## config.mk

```make
export PLATFORM = asap7
export DESIGN_NAME = platform_utils_ccip_c0_rd_arb
export DESIGN_NICKNAME = d
export VERILOG_FILES = /design/src/rtl/ccip_if_pkg.sv /design/src/rtl/platform_utils_ccip_arb_pkg.sv /design/src/rtl/platform_utils_rr_arb2.sv /design/src/rtl/platform_utils_ccip_c0_rd_arb.sv
export SDC_FILE = /design/constraint.sdc
export NUM_CORES = 1
export LEC_CHECK = 0
export CORE_AREA = 1 1 26.1 26.3
export CORNER = BC
export CTS_BUF_LIST = BUFx8_ASAP7_75t_R
export CTS_CLUSTER_SIZE = 24
export DETAILED_ROUTE_END_ITERATION = 8
export DIE_AREA = 0 0 27.1 27.3
export DONT_BUFFER_PORTS = 1
export PLACE_DENSITY = 0.35
export SYNTH_ARGS = -nofsm -noshare
export SYNTH_HDL_FRONTEND = slang
export SYNTH_HIERARCHICAL = 1
export SYNTH_MINIMUM_KEEP_SIZE = 0
export SYNTH_SLANG_ARGS = --single-unit
```

## constraint.sdc

```tcl
# times in ps, capacitances in fF
create_clock -name clk -period 1460 [get_ports clk]
set_input_delay 219 -clock clk [delete_from_list [all_inputs] [get_ports clk]]
set_output_delay 219 -clock clk [all_outputs]
set_load 1 [all_outputs]
```

## src/rtl/ccip_if_pkg.sv

```systemverilog
// rtl/ccip_if_pkg.sv - CCI-P c0 channel types used by the read arbiter
package ccip_if_pkg;

    typedef enum logic [1:0] {
        eCL_LEN_1 = 2'b00,
        eCL_LEN_2 = 2'b01,
        eCL_LEN_4 = 2'b11
    } t_ccip_clLen;

    typedef enum logic [3:0] {
        eREQ_RDLINE_I = 4'h0,
        eREQ_RDLINE_S = 4'h1
    } t_ccip_c0_req;

    typedef enum logic [3:0] {
        eRSP_RDLINE = 4'h0,
        eRSP_UMSG   = 4'h4
    } t_ccip_c0_rsp;

    typedef struct packed {
        logic [1:0]   vc_sel;
        logic [1:0]   rsvd1;
        t_ccip_clLen  cl_len;
        t_ccip_c0_req req_type;
        logic [5:0]   rsvd0;
        logic [41:0]  address;
        logic [15:0]  mdata;
    } t_ccip_c0_ReqMemHdr;

    typedef struct packed {
        logic [1:0]   vc_used;
        logic         rsvd1;
        logic         hit_miss;
        logic [1:0]   rsvd0;
        logic [1:0]   cl_num;
        t_ccip_c0_rsp resp_type;
        logic [15:0]  mdata;
    } t_ccip_c0_RspMemHdr;

    typedef struct packed {
        t_ccip_c0_ReqMemHdr hdr;
        logic               valid;
    } t_if_ccip_c0_Tx;

    typedef struct packed {
        t_ccip_c0_RspMemHdr hdr;
        logic [511:0]       data;
        logic               rspValid;
        logic               mmioRdValid;
        logic               mmioWrValid;
    } t_if_ccip_c0_Rx;

endpackage

```

## src/rtl/platform_utils_ccip_arb_pkg.sv

```systemverilog
// rtl/platform_utils_ccip_arb_pkg.sv - shared types for the CCI-P request arbiters
package platform_utils_ccip_arb_pkg;

    typedef enum logic [1:0] {
        ARB      = 2'd0,
        RESERVE0 = 2'd1,
        RESERVE1 = 2'd2
    } t_c0_rd_arb_state;

    typedef logic [2:0] t_cl_lines;

    // cl_len encodes 1, 2 or 4 lines as 0, 1, 3
    function automatic t_cl_lines cl_lines(input logic [1:0] cl_len);
        return {1'b0, cl_len} + 3'd1;
    endfunction

endpackage

```

## src/rtl/platform_utils_rr_arb2.sv

```systemverilog
// rtl/platform_utils_rr_arb2.sv - two-input round-robin picker, one-hot grant
module platform_utils_rr_arb2 (
    input  logic [1:0] eligible,
    input  logic       last_grant,
    output logic [1:0] grant
);

    // On contention the requester that did not win last time goes first
    always_comb begin
        grant = eligible;
        if (eligible == 2'b11) begin
            grant = last_grant ? 2'b01 : 2'b10;
        end
    end

endmodule

```

## src/rtl/platform_utils_ccip_c0_rd_arb.sv

```systemverilog
// rtl/platform_utils_ccip_c0_rd_arb.sv - credit-limited two-port c0 read arbiter with starvation reserve
module platform_utils_ccip_c0_rd_arb
    import ccip_if_pkg::*;
    import platform_utils_ccip_arb_pkg::*;
#(
    parameter int MAX_ACTIVE       = 512,
    parameter int C0RX_DEPTH_RADIX = 10,
    parameter int STARVE_LIMIT     = 8
) (
    input  logic                        clk,
    input  logic                        reset,
    input  logic                        req0_valid,
    input  t_ccip_c0_ReqMemHdr          req0_hdr,
    output logic                        req0_ready,
    input  logic                        req1_valid,
    input  t_ccip_c0_ReqMemHdr          req1_hdr,
    output logic                        req1_ready,
    input  logic                        c0TxAlmFull,
    output t_if_ccip_c0_Tx              c0Tx,
    input  t_if_ccip_c0_Rx              c0Rx,
    output logic [C0RX_DEPTH_RADIX-1:0] active_cnt,
    output logic                        cnt_err
);

    localparam int CW = C0RX_DEPTH_RADIX + 1;
    localparam int WW = $clog2(STARVE_LIMIT + 1);
    localparam logic [CW-1:0] MAX_W   = CW'(MAX_ACTIVE);
    localparam logic [WW-1:0] LIMIT_W = WW'(STARVE_LIMIT);

    t_c0_rd_arb_state            state;
    logic [C0RX_DEPTH_RADIX-1:0] cnt;
    logic                        last_grant;
    logic [WW-1:0]               wait0, wait1, wait0_next, wait1_next;
    t_cl_lines                   lines0, lines1, grant_lines;
    logic                        credit0, credit1, rd_rsp;
    logic [1:0]                  eligible, masked, grant;
    logic [CW-1:0]               cnt_plus;
    logic                        unused_rx;

    assign active_cnt = cnt;
    assign unused_rx  = ^c0Rx;

    // Credit check uses the registered count only; same-cycle responses are not credited
    always_comb begin
        lines0   = cl_lines(req0_hdr.cl_len);
        lines1   = cl_lines(req1_hdr.cl_len);
        credit0  = ({1'b0, cnt} + CW'(lines0)) <= MAX_W;
        credit1  = ({1'b0, cnt} + CW'(lines1)) <= MAX_W;
        eligible = {req1_valid && !c0TxAlmFull && credit1,
                    req0_valid && !c0TxAlmFull && credit0};
        case (state)
            ARB:      masked = eligible;
            RESERVE0: masked = {1'b0, eligible[0]};
            RESERVE1: masked = {eligible[1], 1'b0};
            default:  masked = 2'b00;
        endcase
    end

    platform_utils_rr_arb2 u_rr (
        .eligible   (masked),
        .last_grant (last_grant),
        .grant      (grant)
    );

    assign req0_ready = grant[0] && !reset;
    assign req1_ready = grant[1] && !reset;

    always_comb begin
        grant_lines = grant[1] ? lines1 : (grant[0] ? lines0 : 3'd0);
        cnt_plus    = {1'b0, cnt} + CW'(grant_lines);
        rd_rsp      = c0Rx.rspValid && (c0Rx.hdr.resp_type == eRSP_RDLINE);

        wait0_next = wait0;
        if (grant[0] || !req0_valid) begin
            wait0_next = '0;
        end else if (!c0TxAlmFull && !credit0 && wait0 != LIMIT_W) begin
            wait0_next = wait0 + 1'b1;
        end

        wait1_next = wait1;
        if (grant[1] || !req1_valid) begin
            wait1_next = '0;
        end else if (!c0TxAlmFull && !credit1 && wait1 != LIMIT_W) begin
            wait1_next = wait1 + 1'b1;
        end
    end

    always_ff @(posedge clk) begin
        if (reset) begin
            state      <= ARB;
            cnt        <= '0;
            cnt_err    <= 1'b0;
            last_grant <= 1'b1;
            wait0      <= '0;
            wait1      <= '0;
            c0Tx       <= '0;
        end else begin
            wait0      <= wait0_next;
            wait1      <= wait1_next;
            c0Tx.valid <= |grant;
            if (|grant) begin
                c0Tx.hdr   <= grant[1] ? req1_hdr : req0_hdr;
                last_grant <= grant[1];
            end

            // An orphan response cannot underflow; it is flagged instead
            if (rd_rsp) begin
                if (cnt_plus == '0) begin
                    cnt_err <= 1'b1;
                    cnt     <= '0;
                end else begin
                    cnt <= C0RX_DEPTH_RADIX'(cnt_plus - 1'b1);
                end
            end else begin
                cnt <= C0RX_DEPTH_RADIX'(cnt_plus);
            end

            case (state)
                ARB: begin
                    if (wait0_next == LIMIT_W) begin
                        state <= RESERVE0;
                    end else if (wait1_next == LIMIT_W) begin
                        state <= RESERVE1;
                    end
                end
                RESERVE0: if (grant[0] || !req0_valid) state <= ARB;
                RESERVE1: if (grant[1] || !req1_valid) state <= ARB;
                default:  state <= ARB;
            endcase
        end
    end

endmodule
```

==> results.toml <==
[outcome]
outcome = "finished clean"

[setup_path]
critPathLaunch = "req0_hdr[69]"
arrival_ps = 700
r2r-start = "active_cnt[3]"
required_ps = 1502
endpoint = "active_cnt[1]"
crit_type = "in2reg"
rrSetupSlack_ps = 865
start_kind = "input port"
r2r-end = "active_cnt[1]"
worst-path-max-fanout = 46
rr_worst_depth = 16
cp-end-kind = "flip-flop"

[pwr]
power_density_nw_per_um2 = 2820
max-vdd-ir-drop_uv = 643
leakage_uw = 0.0550
power_uw = 239

[die]
die_w_um = 27.1
core-area_um2 = 629
io_pins = 784
die_area_um2 = 740
rows = 93
die_y_um = 27.3
initial_core_util_pct = 12.7

[clocking]
cts_htree_levels = 3
clkLatencyLatePin_ps = 46
numCtsBuffers = 9
cts_hold_buffers = 0
clk_path_buf_depth = 2
clock_sinks = 97
clk_pin_slew_ps = 17
cts.repair.resized = 0
postCtsSetupBuffers = 0
cts_tree = "built"
root_buffer = "BUFx8"

[detailed_routing]
vias = 5814
routed.top_layer = "M5"
avgViaCountPerCell = 6.91
drcViolationCount = 0
postRouteAntennaNets = 0
dr.first_iter.drc_count = 105
routed_wl_mm = 2.50
wl_per_cell_um = 2.97
first_pass_iters = 4
wl_m2_um = 807
wl_m4_um = 293
wl_m3_um = 958

[logic_synthesis]
synth_warnings = 33
seq_area_frac_synth_pct = 35.5
syn-num-nets = 1379
syn_inst = 681
avgSynthCellArea_um2 = 0.117
synth_area_um2 = 79.7
synth-seq-cells = 97
ys.flop_type = "DFFHQNx1"
synth_cell_type_count = 34
async_flop_share_pct = 0

[cells_and_area]
stdcell_count = 841
diodes = 0
syn_to_final_growth_pct = 6.24
drive_gt1_share_pct = 34.5
final_util_pct = 13.5
fill_cells = 2478
final_nets = 1348

[sta]
fin_worst_hold_slack_ps = 47.5
maxSlewViolCount = 0
slew_headroom_pct = 33.4
fmax_ghz = 1.52
period_share_pct = 45.1
rsz0062_at_grt = "false"
finalHoldViolations = 0
finalSetupViolations = 0
tightest_slew_ps = 213
finClkSkew_ps = 3.29
fin_tns_setup_ps = 0
period_needed_ps = 658

[grt]
overflow = 0
track_usage_pct = 3.95
grt_pass1_vias = 5454
grt_pass1_wl_mm = 3.45
grt_max_degree = 80

[place]
dpl.hpwl_mm = 1.88
gp_congestion = 0.554
placedCellCount = 825
io_buffers = 0

[job]
drv_cap = 0

[worst_hold_path]
worstHoldPathType = "reg2reg"
-- cell type report --
cell class                 instances  area (um2)  area share (%)
timing repair buffer               6       0.700           0.827
tap                              186        5.42            6.41
inverter                         103        4.53            5.36
clock buffer                       9        1.57            1.86
sequential                        97        28.3            33.4
multi-input combinational        433        43.3            51.1
clock inverter                     7       0.875            1.03
-- kinds of logic (layout without fill, tap and decap cells) --
kind of cell | after synthesis | after routing | share of synthesized area, %
flops | 97 | 97 | 35.5
xor+xnor | 11 | 11 | 2.21
buf+inv | 151 | 125 | 10.2
fa+ha+maj | 2 | 2 | 0.512
compound gates | 120 | 120 | 17.7
simple gates | 300 | 300 | 33.8
-- layer usage --
metal / global-route usage [%] / vias up
M7: 0 / -
M6: 0 / 0
M5: 3.67 / 0
M4: 2.67 / 224
M3: 6.40 / 470
M2: 7.20 / 2937
M1: - / 2183
-- power breakdown --
| group | total, uW | internal (uW) | switching (uW) | leakage [uW] |
|---|---|---|---|---|
| Combinational | 48.4 | 25.6 | 22.8 | 0.0374 |
| Sequential | 116 | 110 | 5.90 | 0.0157 |
| Clock | 74.3 | 31.4 | 42.9 | 0.00189 |
| Total | 239 | 167 | 71.5 | 0.0550 |
-- critical path: stages --
cell and delay, ps:
INVx1 7, AO211x2 26, AO21x1 14, AND5x1 33, OA21x2 64, INVx1 46
OAI22x1 32, NAND2x1 14, FAx1 23, FAx1 73, INVx1 17, OR3x1 29
OR4x1 45, OA21x2 32, AND2x2 19
-- per-stage QoR --
step / setup WS (ps) / instance area, um2
after floorplan: 848 / 79.7
after global placement: 706 / 82.0
after detailed placement: 743 / 82.2
after CTS: 797 / 84.7
after global routing: 778 / 84.7
final: 802 / 84.7
-- cells in the final DEF (no fill, tap or decap), types with 3 or more instances in the layout --
cell type,netlist,routed
AO21x1,5,5
BUFx8,0,9
NOR2x1,82,82
BUFx3,0,5
AO221x1,3,3
AND2x2,84,84
XNOR2x2,10,10
OA21x2,19,19
AND3x1,10,10
OA211x2,79,79
OR3x1,82,82
DFFHQNx1,97,97
OR4x1,6,6
INVx1,102,102
OR2x2,7,7
NAND2x1,11,11
AOI21x1,4,4
AND4x1,8,8
NOR3x1,5,5
-- registers in the layout, summed over array words and instances (netlist names) --
signal / count
c0Tx: 75
active_cnt: 10
wait0: 4
wait1: 4
state: 2
cnt_err: 1
last_grant: 1
-- worst min-delay path by stage --
stage          startpoint      end  slack, ps  cells after the start
4_1_cts           cnt_err  cnt_err         48                      2
3_3_place_gp      cnt_err  cnt_err         47                      2
3_5_place_dp      cnt_err  cnt_err         46                      2
2_1_floorplan     cnt_err  cnt_err         45                      2
5_1_grt           cnt_err  cnt_err         50                      2
6_report          cnt_err  cnt_err         48                      2
-- synth_stat cells, types with 5 or more instances --
cell / instances / area, um2
XNOR2x2: 10 / 1.60
OR2x2: 7 / 0.612
OR3x1: 82 / 7.17
DFFHQNx1: 97 / 28.3
NAND2x1: 11 / 0.962
INVx1: 102 / 4.46
AND2x2: 84 / 7.35
OR4x1: 6 / 0.612
AO21x1: 5 / 0.437
NOR2x1: 82 / 7.17
AND4x1: 8 / 0.816
NOR3x1: 5 / 0.802
OA211x2: 79 / 9.21
BUFx2: 46 / 3.35
AND3x1: 10 / 0.875
OA21x2: 19 / 1.94
Note: power is estimated with default switching activity, not from simulation.
